<file path="src/rtl/shift_operand_fetch_if.sv">
// Handshake, register-file and shifter-bundle signals of the shift operand fetch stage.
// The slave side is the stage itself; the master side is its surroundings.
interface shift_operand_fetch_if;
    logic        flush;
    logic        in_valid;
    logic        in_ready;
    logic [31:0] in_instr;
    logic [31:0] in_pc;
    logic        in_carry;
    logic        rf_re;
    logic [3:0]  rf_addr;
    logic [31:0] rf_rdata;
    logic        out_valid;
    logic        out_ready;
    logic [31:0] in_data;
    logic [31:0] shift_amt_reg;
    logic [4:0]  shift_amt_imm;
    logic [2:0]  shift_control;
    logic        carry_flag;
    logic        shift_enable;
    logic [31:0] out_instr;

    modport slave (
        input  flush, in_valid, in_instr, in_pc, in_carry, rf_rdata, out_ready,
        output in_ready, rf_re, rf_addr, out_valid, in_data, shift_amt_reg,
               shift_amt_imm, shift_control, carry_flag, shift_enable, out_instr
    );

    modport master (
        output flush, in_valid, in_instr, in_pc, in_carry, rf_rdata, out_ready,
        input  in_ready, rf_re, rf_addr, out_valid, in_data, shift_amt_reg,
               shift_amt_imm, shift_control, carry_flag, shift_enable, out_instr
    );
endinterface

</file>
<file path="src/rtl/shift_operand_fetch.sv">
// Decode/operand-fetch stage feeding the barrel shifter: decodes operand 2, reads Rm/Rs
// through one synchronous register-file port and presents a registered shifter bundle.
module shift_operand_fetch #(
    parameter logic [31:0] PC_OFF_IMM = 32'd8,
    parameter logic [31:0] PC_OFF_REG = 32'd12
) (
    input  logic                  clk,
    input  logic                  reset_n,
    shift_operand_fetch_if.slave  bus
);
    localparam int unsigned DW  = 32;
    localparam int unsigned AW  = 4;
    localparam int unsigned IMW = 5;
    localparam int unsigned CW  = 3;
    localparam logic [AW-1:0] R15 = 4'hF;

    typedef enum logic [1:0] {IDLE, RD_RM, RD_RS, OUT} state_t;

    state_t          state;
    state_t          state_next;

    logic [DW-1:0]   instr_q;
    logic [DW-1:0]   pc_q;
    logic [DW-1:0]   in_data_q;
    logic [DW-1:0]   amt_reg_q;
    logic [IMW-1:0]  amt_imm_q;
    logic [CW-1:0]   ctrl_q;
    logic            carry_q;
    logic            out_valid_q;

    logic            in_ready_c;
    logic            accept_c;
    logic            rf_re_c;
    logic [AW-1:0]   rf_addr_c;
    logic [DW-1:0]   pc_imm_c;

    logic [DW-1:0]   dec_data;
    logic [DW-1:0]   dec_amt_reg;
    logic [IMW-1:0]  dec_amt_imm;
    logic [CW-1:0]   dec_ctrl;

    // Reset and flush both block a new accept in the cycle they are asserted.
    assign in_ready_c = (state == IDLE) && reset_n && !bus.flush;
    assign accept_c   = bus.in_valid && in_ready_c;
    assign pc_imm_c   = pc_q + PC_OFF_IMM;

    // Operand-2 decode of the instruction being offered; only used on accept.
    always_comb begin
        dec_data    = '0;
        dec_amt_reg = '0;
        dec_amt_imm = '0;
        dec_ctrl    = '0;
        if (bus.in_instr[25]) begin
            dec_data = {24'b0, bus.in_instr[7:0]};
            if (bus.in_instr[11:8] != 4'd0) begin
                dec_ctrl    = 3'b110;
                dec_amt_imm = {bus.in_instr[11:8], 1'b0};
            end
        end else if (bus.in_instr[4]) begin
            dec_ctrl = {bus.in_instr[6:5], 1'b1};
        end else begin
            dec_ctrl    = {bus.in_instr[6:5], 1'b0};
            dec_amt_imm = bus.in_instr[11:7];
            // LSR #0 / ASR #0 encode a shift by 32, expressed through the register form.
            if (bus.in_instr[11:7] == 5'd0) begin
                if (bus.in_instr[6:5] == 2'b01) begin
                    dec_ctrl    = 3'b011;
                    dec_amt_reg = DW'(32);
                end else if (bus.in_instr[6:5] == 2'b10) begin
                    dec_ctrl    = 3'b101;
                    dec_amt_reg = DW'(32);
                end
            end
        end
    end

    // Next state and register-file read strobe.
    always_comb begin
        state_next = state;
        rf_re_c    = 1'b0;
        rf_addr_c  = '0;
        case (state)
            IDLE: begin
                if (accept_c) begin
                    if (bus.in_instr[25]) begin
                        state_next = OUT;
                    end else begin
                        state_next = RD_RM;
                        if (bus.in_instr[3:0] != R15) begin
                            rf_re_c   = 1'b1;
                            rf_addr_c = bus.in_instr[3:0];
                        end
                    end
                end
            end
            RD_RM: begin
                if (instr_q[4]) begin
                    state_next = RD_RS;
                    if (instr_q[11:8] != R15) begin
                        rf_re_c   = 1'b1;
                        rf_addr_c = instr_q[11:8];
                    end
                end else begin
                    state_next = OUT;
                end
            end
            RD_RS: state_next = OUT;
            OUT: begin
                if (bus.out_ready) begin
                    state_next = IDLE;
                end
            end
            default: state_next = IDLE;
        endcase
        if (!reset_n || bus.flush) begin
            state_next = IDLE;
            rf_re_c    = 1'b0;
            rf_addr_c  = '0;
        end
    end

    // State register and operand bundle; flush drops the instruction but keeps data.
    always_ff @(posedge clk) begin
        if (!reset_n) begin
            state       <= IDLE;
            out_valid_q <= 1'b0;
            instr_q     <= '0;
            pc_q        <= '0;
            in_data_q   <= '0;
            amt_reg_q   <= '0;
            amt_imm_q   <= '0;
            ctrl_q      <= '0;
            carry_q     <= 1'b0;
        end else begin
            state       <= state_next;
            out_valid_q <= (state_next == OUT);
            case (state)
                IDLE: begin
                    if (accept_c) begin
                        instr_q   <= bus.in_instr;
                        pc_q      <= bus.in_pc;
                        carry_q   <= bus.in_carry;
                        in_data_q <= dec_data;
                        amt_reg_q <= dec_amt_reg;
                        amt_imm_q <= dec_amt_imm;
                        ctrl_q    <= dec_ctrl;
                    end
                end
                RD_RM: begin
                    if (instr_q[3:0] == R15) begin
                        in_data_q <= instr_q[4] ? (pc_q + PC_OFF_REG) : pc_imm_c;
                    end else begin
                        in_data_q <= bus.rf_rdata;
                    end
                end
                RD_RS: begin
                    // Only the bottom byte of Rs is a shift amount.
                    if (instr_q[11:8] == R15) begin
                        amt_reg_q <= {24'b0, pc_imm_c[7:0]};
                    end else begin
                        amt_reg_q <= {24'b0, bus.rf_rdata[7:0]};
                    end
                end
                default: ;
            endcase
        end
    end

    assign bus.in_ready      = in_ready_c;
    assign bus.rf_re         = rf_re_c;
    assign bus.rf_addr       = rf_addr_c;
    assign bus.out_valid     = out_valid_q;
    assign bus.in_data       = in_data_q;
    assign bus.shift_amt_reg = amt_reg_q;
    assign bus.shift_amt_imm = amt_imm_q;
    assign bus.shift_control = ctrl_q;
    assign bus.carry_flag    = carry_q;
    assign bus.out_instr     = instr_q;
    assign bus.shift_enable  = out_valid_q && bus.out_ready && !bus.flush && reset_n;
endmodule

</file>
<file path="src/flat_wrapper.sv">
// flat-port wrapper written by rule: the top's interface ports become plain ports
module shift_operand_fetch_flat 
#(
    parameter logic [31:0] PC_OFF_IMM = 32'd8,
    parameter logic [31:0] PC_OFF_REG = 32'd12
)
  (clk, reset_n, bus_flush, bus_in_valid, bus_in_instr, bus_in_pc, bus_in_carry, bus_rf_rdata, bus_out_ready, bus_in_ready, bus_rf_re, bus_rf_addr, bus_out_valid, bus_in_data, bus_shift_amt_reg, bus_shift_amt_imm, bus_shift_control, bus_carry_flag, bus_shift_enable, bus_out_instr);
  shift_operand_fetch_if bus_i ();
  input  logic clk;
  input  logic reset_n;
  input wire logic [$bits(bus_i.flush)-1:0] bus_flush;
  input wire logic [$bits(bus_i.in_valid)-1:0] bus_in_valid;
  input wire logic [$bits(bus_i.in_instr)-1:0] bus_in_instr;
  input wire logic [$bits(bus_i.in_pc)-1:0] bus_in_pc;
  input wire logic [$bits(bus_i.in_carry)-1:0] bus_in_carry;
  input wire logic [$bits(bus_i.rf_rdata)-1:0] bus_rf_rdata;
  input wire logic [$bits(bus_i.out_ready)-1:0] bus_out_ready;
  output wire logic [$bits(bus_i.in_ready)-1:0] bus_in_ready;
  output wire logic [$bits(bus_i.rf_re)-1:0] bus_rf_re;
  output wire logic [$bits(bus_i.rf_addr)-1:0] bus_rf_addr;
  output wire logic [$bits(bus_i.out_valid)-1:0] bus_out_valid;
  output wire logic [$bits(bus_i.in_data)-1:0] bus_in_data;
  output wire logic [$bits(bus_i.shift_amt_reg)-1:0] bus_shift_amt_reg;
  output wire logic [$bits(bus_i.shift_amt_imm)-1:0] bus_shift_amt_imm;
  output wire logic [$bits(bus_i.shift_control)-1:0] bus_shift_control;
  output wire logic [$bits(bus_i.carry_flag)-1:0] bus_carry_flag;
  output wire logic [$bits(bus_i.shift_enable)-1:0] bus_shift_enable;
  output wire logic [$bits(bus_i.out_instr)-1:0] bus_out_instr;
  assign bus_i.flush = bus_flush;
  assign bus_i.in_valid = bus_in_valid;
  assign bus_i.in_instr = bus_in_instr;
  assign bus_i.in_pc = bus_in_pc;
  assign bus_i.in_carry = bus_in_carry;
  assign bus_i.rf_rdata = bus_rf_rdata;
  assign bus_i.out_ready = bus_out_ready;
  assign bus_in_ready = bus_i.in_ready;
  assign bus_rf_re = bus_i.rf_re;
  assign bus_rf_addr = bus_i.rf_addr;
  assign bus_out_valid = bus_i.out_valid;
  assign bus_in_data = bus_i.in_data;
  assign bus_shift_amt_reg = bus_i.shift_amt_reg;
  assign bus_shift_amt_imm = bus_i.shift_amt_imm;
  assign bus_shift_control = bus_i.shift_control;
  assign bus_carry_flag = bus_i.carry_flag;
  assign bus_shift_enable = bus_i.shift_enable;
  assign bus_out_instr = bus_i.out_instr;
  shift_operand_fetch #(.PC_OFF_IMM(PC_OFF_IMM), .PC_OFF_REG(PC_OFF_REG)) u_core (.clk(clk), .reset_n(reset_n), .bus(bus_i));
endmodule
</file>
<file path="config.mk">
export PLATFORM = ihp-sg13g2
export DESIGN_NAME = shift_operand_fetch_flat
export DESIGN_NICKNAME = d
export VERILOG_FILES = /design/src/rtl/shift_operand_fetch_if.sv /design/src/rtl/shift_operand_fetch.sv /design/src/flat_wrapper.sv
export SDC_FILE = /design/constraint.sdc
export NUM_CORES = 1
export LEC_CHECK = 0
export CAP_MARGIN = 10
export CORE_MARGIN = 17
export CORE_UTILIZATION = 30
export CTS_CLUSTER_DIAMETER = 80
export DETAILED_ROUTE_END_ITERATION = 7
export DONT_BUFFER_PORTS = 1
export PLACE_DENSITY = 0.55
export SLEW_MARGIN = 15
export SYNTH_ARGS = -nofsm -noshare
export SYNTH_HDL_FRONTEND = slang
export SYNTH_SLANG_ARGS = --single-unit
</file>
<file path="constraint.sdc">
create_clock -name clk -period 1.5 [get_ports clk]
set_input_delay 0.15 -clock clk [delete_from_list [all_inputs] [get_ports clk]]
set_output_delay 0.15 -clock clk [all_outputs]
set_load 0.01 [all_outputs]
</file>
## After elaboration in Yosys (flattened, before gate mapping)

Index checks and enable logic that the tools add are counted.

- Register bits after elaboration: 140
- Bits of input ports: 102
- Logic and storage cells: 81
- Output and inout port bits: 113

- Equality and inequality tests: 11
- Muxes and demuxes: 42
- Reduce and logical (&&, ||, !) cells: 17
- Add/sub/neg operators: 2

Operators by type and width:

| cell | number |
|---|---|
| 32-bit two-way mux | 8 |
| 32-bit case mux with 2 select lines | 2 |
| 32-bit by 4-bit adder with 32-bit output, second input constant | 2 |
| 4-bit two-way mux | 6 |
| 3-bit two-way mux | 6 |
| 8-bit two-way mux | 2 |
| 5-bit two-way mux | 3 |
| 2-bit == test, second input constant | 4 |
| 4-bit == test, second input constant | 2 |
| 2-bit two-way mux | 4 |
| 4-bit != test, second input constant | 2 |
| 2-bit case mux with 4 select lines | 1 |
| 4-bit case mux with 2 select lines | 1 |
| 1-bit two-way mux | 7 |
| 1-bit logical AND | 6 |
| 6-bit two-way mux | 1 |
| 2-bit AND reduction | 3 |
| 5-bit logical NOT | 1 |
| 2-bit by 1-bit == test with 1-bit output, second input constant | 2 |
| 2-bit nonzero test | 2 |
| 4-bit nonzero test | 1 |
| 1-bit logical NOT | 2 |
| 2-bit logical NOT | 1 |
| 2-bit by 1-bit != test with 1-bit output, second input constant | 1 |
| other kinds (2) | 2 |

## Logic depth before layout (Yosys ltp)

Gate-level depths: netlist of the first run.

- Depth after elaboration: 8
- Mapped depth: 9
- Gate-level depth less buffers: 5

## Least setup slack after synthesis of the first run

No wires, ideal clock.

- Path type: register to register
- Start point: register u_core.instr_q[4] (netlist: u_core.bus.out_instr[4])
- End point: register u_core.in_data_q[16] (netlist: u_core.bus.in_data[16])
- Setup time: 119 ps
- Data required time: 1381 ps
- Arrival: 1160 ps
- Clock period less this slack: 1279 ps
- Stages on the path, launching flop included: 8
- Setup slack: 221 ps
- Path buffers: 2
- Cells stage by stage: dfrbpq_1 -> buf_8 -> a21oi_2 -> buf_4 -> nor4_2 -> nand4_1 -> mux2_1 -> a21o_1

- Cells in the longest elaborated chain, start to end: 3

RTL lines:

| item | line | text |
|---|---|---|
| from (decl) | shift_operand_fetch.sv:22 | `logic [DW-1:0] instr_q;` |
| from (signal assigned) | shift_operand_fetch.sv:140 | `instr_q <= bus.in_instr;` |
| 32-bit two-way mux | shift_operand_fetch.sv:151 | `in_data_q <= instr_q[4] ? (pc_q + PC_OFF_REG) : pc_imm_c;` |
| 32-bit two-way mux | shift_operand_fetch.sv:150 | `if (instr_q[3:0] == R15) begin` |
| 32-bit case mux with 2 select lines | shift_operand_fetch.sv:137 | `case (state)` |
| to (signal assigned) | shift_operand_fetch.sv:143 | `in_data_q <= dec_data;` |
| to (signal assigned) | shift_operand_fetch.sv:151 |  |
| to (signal assigned) | shift_operand_fetch.sv:153 | `in_data_q <= bus.rf_rdata;` |
| to (decl) | shift_operand_fetch.sv:24 | `logic [DW-1:0] in_data_q;` |

Every way passes these cells.
A chain may end at the register's enable or synchronous reset.

## Worst setup path after layout of the first run

- Start point: register u_core.state[0]
- End point: output bus_rf_addr[1]

- Cells in the longest elaborated chain, start to end: 7
- Elaborated cells on any way between the ends: 8
- Those cells by class: eq/ne (1); mux (3); reduce/logical (4)

RTL lines:

| item | line | text |
|---|---|---|
| from (decl) | shift_operand_fetch.sv:19 | `state_t state;` |
| from (signal assigned) | shift_operand_fetch.sv:135 | `state <= state_next;` |
| 2-bit logical NOT | shift_operand_fetch.sv:43, shift_operand_fetch.sv:82 |  |
| 1-bit logical AND (2 in series) | shift_operand_fetch.sv:43 | `assign in_ready_c = (state == IDLE) && reset_n && !bus.flush;` |
| 1-bit logical AND | shift_operand_fetch.sv:44 | `assign accept_c = bus.in_valid && in_ready_c;` |
| 4-bit two-way mux | shift_operand_fetch.sv:84 | `if (accept_c) begin` |
| 4-bit case mux with 2 select lines * | shift_operand_fetch.sv:82 | `case (state)` |
| 4-bit two-way mux * | shift_operand_fetch.sv:115 | `if (!reset_n \|\| bus.flush) begin` |
| to (decl) | flat_wrapper.sv:20 | `output wire logic [$bits(bus_i.rf_addr)-1:0] bus_rf_addr;` |

Mark *: on every way between the ends. The rest lies on a longest branch, timed or not.

==> results of run 1 <==
-- final cells by class --
cell class,instances,area share
sequential,116,0.372
multi-input combinational,497,0.302
timing repair buffer,192,0.153
clock buffer,49,0.0985
tie,140,0.0665
clock inverter,12,0.00428
inverter,10,0.00356
-- layout by cell type (no fill, tap or decap), types with 5 or more instances in the layout --
master,instances
xnor2_1,10
nor2_1,31
xor2_1,19
buf_8,35
tielo,24
nand2_1,168
nor3_1,10
nand2b_1,5
dfrbpq_1,116
and2_1,6
inv_1,22
mux2_1,6
a22oi_1,32
buf_1,80
dlygate4sd3_1,98
o21ai_1,38
buf_2,11
nand4_1,10
a21oi_1,90
nor2b_1,5
buf_16,16
tiehi,116
a21o_1,8
nand3_1,29
-- worst max-delay path, cell delays in order, from the launching register on --
cell,delay (ns)
dfrbpq_1,0.23
or3_2,0.23
nor3_2,0.11
buf_2,0.12
a22oi_1,0.09
nor2_2,0.12
-- what timing repair did --
action                                  CTS  global route
endpoints found under the setup margin    5             8
setup buffers                             2             5
pin swaps                                 1             4
resized for setup                         2            11
endpoints found under the hold margin   106             0
hold buffers                             98             0
-- routing by layer --
metal,vias up,track usage,part of all wire
Metal5,-,0,0
Metal4,0,0.000599,0.013
Metal3,80,0.134,0.46
Metal2,2538,0.191,0.53
Metal1,2943,-,-
-- where the power goes --
| part | total [mW] | internal (mW) | switching, mW |
|---|---|---|---|
| combinational | 0.510 | 0.247 | 0.263 |
| clock | 4.46 | 3.18 | 1.28 |
| sequential | 4.42 | 4.33 | 0.0838 |
-- path summary, 6_finish.rpt --
check / slack [ns] / depth (start not counted) / startpoint / to
setup reg to reg: 0.08 / 6 / u_core.bus.out_instr[0] / u_core.bus.in_data[5]
hold reg to reg: 0.30 / 2 / u_core.pc_q[30] / u_core.pc_q[30]
hold / removal: 0.02 / 4 / bus_in_instr[25] / u_core.bus.in_data[4]
setup / recovery: 0.07 / 5 / u_core.state[0] / bus_rf_addr[1]
-- kinds of logic (layout without fill, tap and decap cells) --
| logic type | count (synthesis) | count (layout) | synth area share |
|---|---|---|---|
| DFF | 116 | 116 | 0.513 |
| buffers and inverters | 90 | 263 | 0.0716 |
| xor gates and xnor gates | 29 | 29 | 0.0380 |
| AOI/OAI and AO/OA | 174 | 174 | 0.153 |
| and+or+nand+nor | 288 | 288 | 0.213 |
| muxes | 6 | 6 | 0.00983 |
| other | 2 | 140 | 0.00131 |
==> results.ini, run 1 <==
[floorplan]
die_area_mm2=0.0511
initial_core_util=0.306
die_w_um=226
ios=215
num_rows=50
num_tap_cells=0
core_area_mm2=0.0362
fp.dieH_um=226

[synth]
synth.distinct_cells=34
synth_common_cells=168 x nand2_1, 116 x dfrbpq_1, 90 x a21oi_1
yosys_warnings=1
syn_area_per_cell_um2=15.7
yosys_register_bits=116
postSynthCellCount=705
ys_top_cells_by_area=dfrbpq_1 51%, nand2_1 11%, a21oi_1 7.4%
ys_seq_area_frac=0.513
synth_top_area_share=0.513
synth.largest_area_cell=dfrbpq_1
synthFlopType=dfrbpq_1
syn_area_mm2=0.0111
yosysMostFrequentCell=nand2_1

[finish]
nets=1108
multi_input_area_mm2=0.00461
seq_area_mm2=0.00568
n_antenna_cell=0
final_cells=1016
drive_above_1_share=0.0748
finalInstanceArea_mm2=0.0153
area_growth_pct=37.9
n_fill_cell=2229
final_util=0.422

[run]
cap_violations=0

[cts]
root_buffer=buf_8
clk_latency_ns=0.37
cts_max_level=5
clkTransAtPathRegs_ns=0.02
cts_buffer_depth=3
clock-sinks=116
cts-buffers-inserted=49
cts_tree=done

[drt]
wl_per_cell_um=30.3
ant_nets=0
wl_metal4_um=408
dr.first_iter.drc_count=302
vias=5561
drc=0
viasPerCell=5.47
metal2Wirelength_mm=16.2
wl_metal3_mm=14.2
wl_mm=30.8
first_pass_iters=4

[timing]
slew_headroom=0.845
layout_setup_ws_ns=0.0726
rsz0062_at_grt=false
fin_skew_ns=0.00728
fmax_mhz=701
finalHoldViolCount=0
period_minus_slack_ns=1.43
fin_crit_sh=0.952
drv_fanout=1
whs_ns=0.0185
worst_slew_pin_slew_ns=0.388
slew_viol_final=0
fin_tns_setup_ns=0
finalSetupViolCount=0

[critical_path]
arrival_ns=1.28
crit_required_ns=1.35
end_kind=output pin
crit_path_start_kind=flip-flop
path_max_fanout=8
crit_type=reg2out

[power]
p_total_mw=9.39
power_density_mw_per_mm2=615
max-vdd-ir-drop_v=0.0244
p_leak_nw=1400

[global_route]
antenna_found_initial=0
grt_overflow=0
grt_pass1_vias=5816
grt_max_degree=17
grt_pass1_wl_mm=45.2
grt_util_all_layers=0.0797

[placement]
dpl_worst_slack_ns=0.133
routabilityCongestion=0.579
dp_cells=850
port_buffers=0
place_hpwl_mm=23.4
place_area_mm2=0.0120

[outcome]
violations=max-fanout violations
status=finished, violations left

[hold_path]
min_path_type=in2reg

(Power assumes the default switching activity.)
==> inputs of run 2 (changes only) <==
--- a/config.mk
+++ b/config.mk
@@ -8,6 +8,7 @@
 export CAP_MARGIN = 10
 export CORE_MARGIN = 17
 export CORE_UTILIZATION = 30
+export CTS_BUF_LIST = sg13g2_buf_4 sg13g2_buf_8
 export CTS_CLUSTER_DIAMETER = 80
 export DETAILED_ROUTE_END_ITERATION = 7
 export DONT_BUFFER_PORTS = 1
==> run 2 against run 1 <==
Effect of this change: the flow still finishes with violations (max-fanout violations); register-to-register slack better by 0.08 ns; hold slack better by 0.0026 ns; clock skew is 0.0011 ns higher; combinational power is 8.2% lower; sequential power hardly changed; count of clock-buffer cells in the layout stayed put; via count is 2.2% lower; total power is 10% lower; core utilization is 1.9 points lower; global-route usage is 0.18 points lower; highest routed layer unchanged.
==> results.ini, run 2 (same netlist as run 1, synthesis figures left out) <==
[placement]
routabilityCongestion=0.579  ; unchanged
place_area_mm2=0.0120  ; unchanged
dp_cells=850  ; unchanged
place_hpwl_mm=23.4  ; unchanged
port_buffers=0  ; unchanged

[floorplan]
die_area_mm2=0.0511  ; unchanged
num_rows=50  ; unchanged
core_area_mm2=0.0362  ; unchanged
fp.dieH_um=226  ; unchanged
num_tap_cells=0  ; unchanged
initial_core_util=0.306  ; unchanged
die_w_um=226  ; unchanged
ios=215  ; unchanged

[power]
power_density_mw_per_mm2=578  ; was 615 mW/mm^2
max-vdd-ir-drop_v=0.0220  ; was 0.0244 V
p_total_mw=8.44  ; was 9.39 mW
p_leak_nw=1430  ; was 1400 nW

[cts]
clock-sinks=116  ; unchanged
cts_buffer_depth=3  ; unchanged
cts_max_level=5  ; unchanged
root_buffer=buf_8  ; unchanged
cts-buffers-inserted=49  ; unchanged
clkTransAtPathRegs_ns=0.02  ; about the same
cts_tree=done  ; unchanged
clk_latency_ns=0.30  ; was 0.37 ns

[global_route]
grt_overflow=0  ; unchanged
grt_util_all_layers=0.0779  ; was 0.0797
grt_pass1_wl_mm=44.3  ; was 45.2 mm
grt_pass1_vias=5734  ; was 5816
grt_max_degree=17  ; unchanged
antenna_found_initial=0  ; unchanged

[timing]
finalHoldViolCount=0  ; unchanged
period_minus_slack_ns=1.41  ; was 1.43 ns
fin_skew_ns=0.00841  ; was 0.00728 ns
fin_crit_sh=0.937  ; was 0.952
drv_fanout=1  ; unchanged
finalSetupViolCount=0  ; unchanged
fin_tns_setup_ns=0  ; unchanged
slew_viol_final=0  ; unchanged
fmax_mhz=712  ; was 701 MHz
slew_headroom=0.834  ; was 0.845
worst_slew_pin_slew_ns=0.416  ; was 0.388 ns

[drt]
wl_per_cell_um=30.0  ; was 30.3 um
wl_mm=29.8  ; was 30.8 mm
vias=5437  ; was 5561
dr.first_iter.drc_count=272  ; was 302
first_pass_iters=4  ; unchanged
ant_nets=0  ; unchanged
metal2Wirelength_mm=15.4  ; was 16.2 mm
wl_metal4_um=425  ; was 408 um
drc=0  ; unchanged
viasPerCell=5.46  ; was 5.47
wl_metal3_mm=14.0  ; was 14.2 mm

[run]
cap_violations=0  ; unchanged

[critical_path]
path_max_fanout=7  ; was 8
end_kind=output pin  ; unchanged
arrival_ns=1.26  ; was 1.28 ns
crit_path_start_kind=flip-flop  ; unchanged
crit_required_ns=1.35  ; about the same
r2r_cells=6  ; unchanged
crit_type=reg2out  ; unchanged

[finish]
final_common_cell=nand2_1  ; unchanged
n_fill_cell=2272  ; was 2229
nets=1087  ; was 1108
final_cells=995  ; was 1016
final_util=0.403  ; was 0.422
n_antenna_cell=0  ; unchanged
drive_above_1_share=0.0683  ; was 0.0748
seq_area_mm2=0.00568  ; unchanged
multi_input_area_mm2=0.00459  ; was 0.00461 mm^2
layout_common_cells=168 x nand2_1, 116 x dfrbpq_1, 116 x tiehi  ; unchanged
finalInstanceArea_mm2=0.0146  ; was 0.0153 mm^2
area_growth_pct=31.8  ; was 37.9%

[hold_path]
min_path_cells=2  ; was 4
min_path_type=in2reg  ; unchanged

[outcome]
violations=max-fanout violations  ; unchanged
status=finished, violations left  ; unchanged

run 2: worst max-delay path, stage by stage (launching register included):
cell and delay [ns]:
dfrbpq_1 0.22, or3_2 0.27, nor3_2 0.12, buf_2 0.13
a22oi_1 0.08, nor2_1 0.14
run 2: per-stage QoR:
| step | hold slack, ns | setup WS, ns |
|---|---|---|
| after floorplan | 0.256 | 0.221 |
| after global placement | 0.258 | 0.135 |
| after detailed placement | 0.258 | 0.133 |
| after CTS | 0.000445 | 0.0250 |
| after global routing | 0.000113 | -0.0000422 |
| final | 0.0211 | 0.0946 |
run 2: final cells by class:
| class | count | area share |
|---|---|---|
| clock inverters | 12 | 0.00447 |
| flip-flops and latches | 116 | 0.389 |
| tie cells | 140 | 0.0696 |
| multi-input cells | 497 | 0.315 |
| inverters | 10 | 0.00373 |
| clock buffers | 49 | 0.0792 |
| repair buffers | 171 | 0.139 |
run 2: power breakdown:
part | internal [mW] | switching [mW]
Clock | 2.41 | 1.15
Combinational | 0.220 | 0.248
Sequential | 4.33 | 0.0825
run 2: final timing paths:
path                                       from                     end  slack, ns
worst min register to register  u_core.pc_q[30]         u_core.pc_q[30]       0.30
worst min-delay path            bus_rf_rdata[9]   u_core.bus.in_data[9]       0.02
worst max register to register   u_core.pc_q[9]  u_core.bus.in_data[26]       0.16
worst max-delay path            u_core.state[1]          bus_rf_addr[0]       0.09
run 2: repair_timing:
item / CTS / global route
hold buffers: 82 / 0
endpoints found under the setup margin: 1 / 6
setup buffers: 2 / 0
pin swaps: 1 / 1
gates resized for setup: 0 / 4
hold endpoints to repair: 90 / 0
run 2: layer usage:
layer	vias up	part of all wire	global-route usage
Metal1	2902	-	-
Metal2	2457	0.52	0.183
Metal3	78	0.47	0.133
Metal4	0	0.014	0
Metal5	-	0	0
==> inputs of run 3 (changes only) <==
--- a/config.mk
+++ b/config.mk
@@ -8,7 +8,7 @@
 export CAP_MARGIN = 10
 export CORE_MARGIN = 17
 export CORE_UTILIZATION = 30
-export CTS_BUF_LIST = sg13g2_buf_4 sg13g2_buf_8
+export CTS_BUF_LIST = sg13g2_buf_2 sg13g2_buf_4 sg13g2_buf_8
 export CTS_CLUSTER_DIAMETER = 80
 export DETAILED_ROUTE_END_ITERATION = 7
 export DONT_BUFFER_PORTS = 1
==> constraint.sdc (replaced) <==
create_clock -name clk -period 1.5 [get_ports clk]
set_input_delay 0.3 -clock clk [delete_from_list [all_inputs] [get_ports clk]]
set_output_delay 0.3 -clock clk [all_outputs]
set_load 0.01 [all_outputs]
==> run 3 against run 2 <==
Effect of this change: highest routed layer is now Metal5; largest power group unchanged; setup slack got worse by 0.0066 ns; critical path type unchanged; clock power barely moved; the flow still finishes with violations (max-fanout violations); critical path depth did not move; largest cell class unchanged.
==> results.ini, run 3 (same netlist as run 1, synthesis figures left out) <==
[drt]
first_pass_iters=4  ; unchanged
wl_metal3_mm=13.6  ; was 14.0 mm
wl_metal4_um=228  ; was 425 um
vias=5112  ; was 5437
ant_nets=0  ; unchanged
dr.first_iter.drc_count=220  ; was 272
drc=0  ; unchanged
wl_per_cell_um=31.2  ; was 30.0 um
metal2Wirelength_mm=14.8  ; was 15.4 mm
viasPerCell=5.57  ; was 5.46
wl_mm=28.6  ; was 29.8 mm

[floorplan]
die_area_mm2=0.0511  ; unchanged
fp.dieH_um=226  ; unchanged
initial_core_util=0.306  ; unchanged
num_rows=50  ; unchanged
die_w_um=226  ; unchanged
num_tap_cells=0  ; unchanged
ios=215  ; unchanged
core_area_mm2=0.0362  ; unchanged

[global_route]
antenna_found_initial=0  ; unchanged
grt_pass1_vias=5279  ; was 5734
grt_util_all_layers=0.0740  ; was 0.0779
grt_overflow=0  ; unchanged
grt_max_degree=17  ; unchanged
grt_pass1_wl_mm=41.3  ; was 44.3 mm

[power]
p_total_mw=8.30  ; was 8.44 mW
p_leak_nw=1480  ; was 1430 nW
max-vdd-ir-drop_v=0.00793  ; was 0.0220 V
power_density_mw_per_mm2=618  ; was 578 mW/mm^2

[timing]
slew_headroom=0.866  ; was 0.834
finalHoldViolCount=0  ; unchanged
period_minus_slack_ns=1.41  ; about the same
finalSetupViolCount=0  ; unchanged
slew_viol_final=0  ; unchanged
worst_slew_pin_slew_ns=0.335  ; was 0.416 ns
fin_tns_setup_ns=0  ; unchanged
drv_fanout=1  ; unchanged
fmax_mhz=708  ; was 712 MHz
rsz0062_at_grt=false
fin_crit_sh=0.941  ; was 0.937
fin_skew_ns=0.00574  ; was 0.00841 ns

[outcome]
status=finished, violations left  ; unchanged
violations=max-fanout violations  ; unchanged

[finish]
nets=1010  ; was 1087
area_growth_pct=21.1  ; was 31.8%
layout_common_cells=168 x nand2_1, 116 x dfrbpq_1, 116 x tiehi  ; unchanged
n_antenna_cell=0  ; unchanged
final_common_cell=nand2_1  ; unchanged
n_fill_cell=2333  ; was 2272
seq_area_mm2=0.00568  ; unchanged
multi_input_area_mm2=0.00460  ; was 0.00459 mm^2
drive_above_1_share=0.0828  ; was 0.0683

[cts]
clk_latency_ns=0.30  ; about the same
cts_hold_buf=0  ; was 82
cts_buffer_depth=3  ; unchanged
root_buffer=buf_8  ; unchanged
clkTransAtPathRegs_ns=0.03  ; was 0.02 ns
clock-sinks=116  ; unchanged
cts-buffers-inserted=49  ; unchanged
cts_max_level=5  ; unchanged
cts_tree=done  ; unchanged

[critical_path]
end_kind=output pin  ; unchanged
arrival_ns=1.11  ; was 1.26 ns
crit_required_ns=1.20  ; was 1.35 ns
crit_family=simple AND/OR/NAND/NOR gates  ; unchanged
crit_type=reg2out  ; unchanged
crit_path_start_kind=flip-flop  ; unchanged
crit_buf_inv=1  ; unchanged
path_cells=or3_1, nor3_2, buf_8, a22oi_1, nor2_1  ; was or3_2, nor3_2, buf_2, a22oi_1, nor2_1
path_max_fanout=4  ; was 7
critPathSlowestCell=dfrbpq_1  ; was or3_2
cpPeakStageDelay_ns=0.18  ; was 0.27 ns

[placement]
place_hpwl_mm=23.3  ; was 23.4 mm
routabilityCongestion=0.566  ; was 0.579
port_buffers=0  ; unchanged

[hold_path]
min_path_type=in2reg  ; unchanged

[run]
cap_violations=0  ; unchanged

## run 3: power by group
| part | total (mW) | internal (mW) | switching [mW] |
|---|---|---|---|
| Sequential | 4.41 | 4.33 | 0.0775 |
| Clock | 3.55 | 2.41 | 1.14 |
| Combinational | 0.338 | 0.114 | 0.224 |
| Total | 8.30 | 6.85 | 1.44 |
## run 3: final timing paths
check	startpoint	endpoint	slack, ns	cells past startpoint
min	reset_n	u_core.bus.in_data[3]	0.1	2
max	u_core.state[0]	bus_rf_addr[2]	0.09	5
max reg2reg	u_core.pc_q[6]	u_core.bus.in_data[16]	0.15	6
min reg2reg	u_core.pc_q[30]	u_core.pc_q[30]	0.30	2
## run 3: repair_timing
action / in CTS / in global routing
pin swaps: 1 / 3
setup endpoints to repair: 5 / 9
resized for setup: 3 / 4
setup buffers: 0 / 3
## run 3: area by class of cell
type	count	share of cell area
inverter	10	0.00406
sequential	116	0.424
clock buffer	49	0.0861
multi-input combinational	497	0.343
tie	140	0.0757
clock inverter	12	0.00487
timing repair buffer	94	0.0627
## run 3: through the flow
step / cells / area (um^2) / setup WS, ns / hold slack (ns) / util
after CTS: 915 / 13300 / 0.0403 / 0.0827 / 0.368
after floorplan: 843 / 12100 / 0.0801 / 0.278 / -
final: 918 / 13400 / 0.0881 / 0.0970 / 0.371
after detailed placement: 854 / 12100 / 0.0268 / 0.304 / 0.335
after global routing: 918 / 13400 / 0.00377 / 0.0732 / 0.371
after global placement: 854 / 12100 / 0.0133 / 0.297 / 0.335
## run 3: routing by layer
layer / global-route usage / share of wire / vias to the layer above
Metal2: 0.173 / 0.52 / 2317
Metal3: 0.127 / 0.47 / 39
Metal1: - / - / 2754
Metal4: 0 / 0.0080 / 2
Metal5: 0 / 0.00010 / -
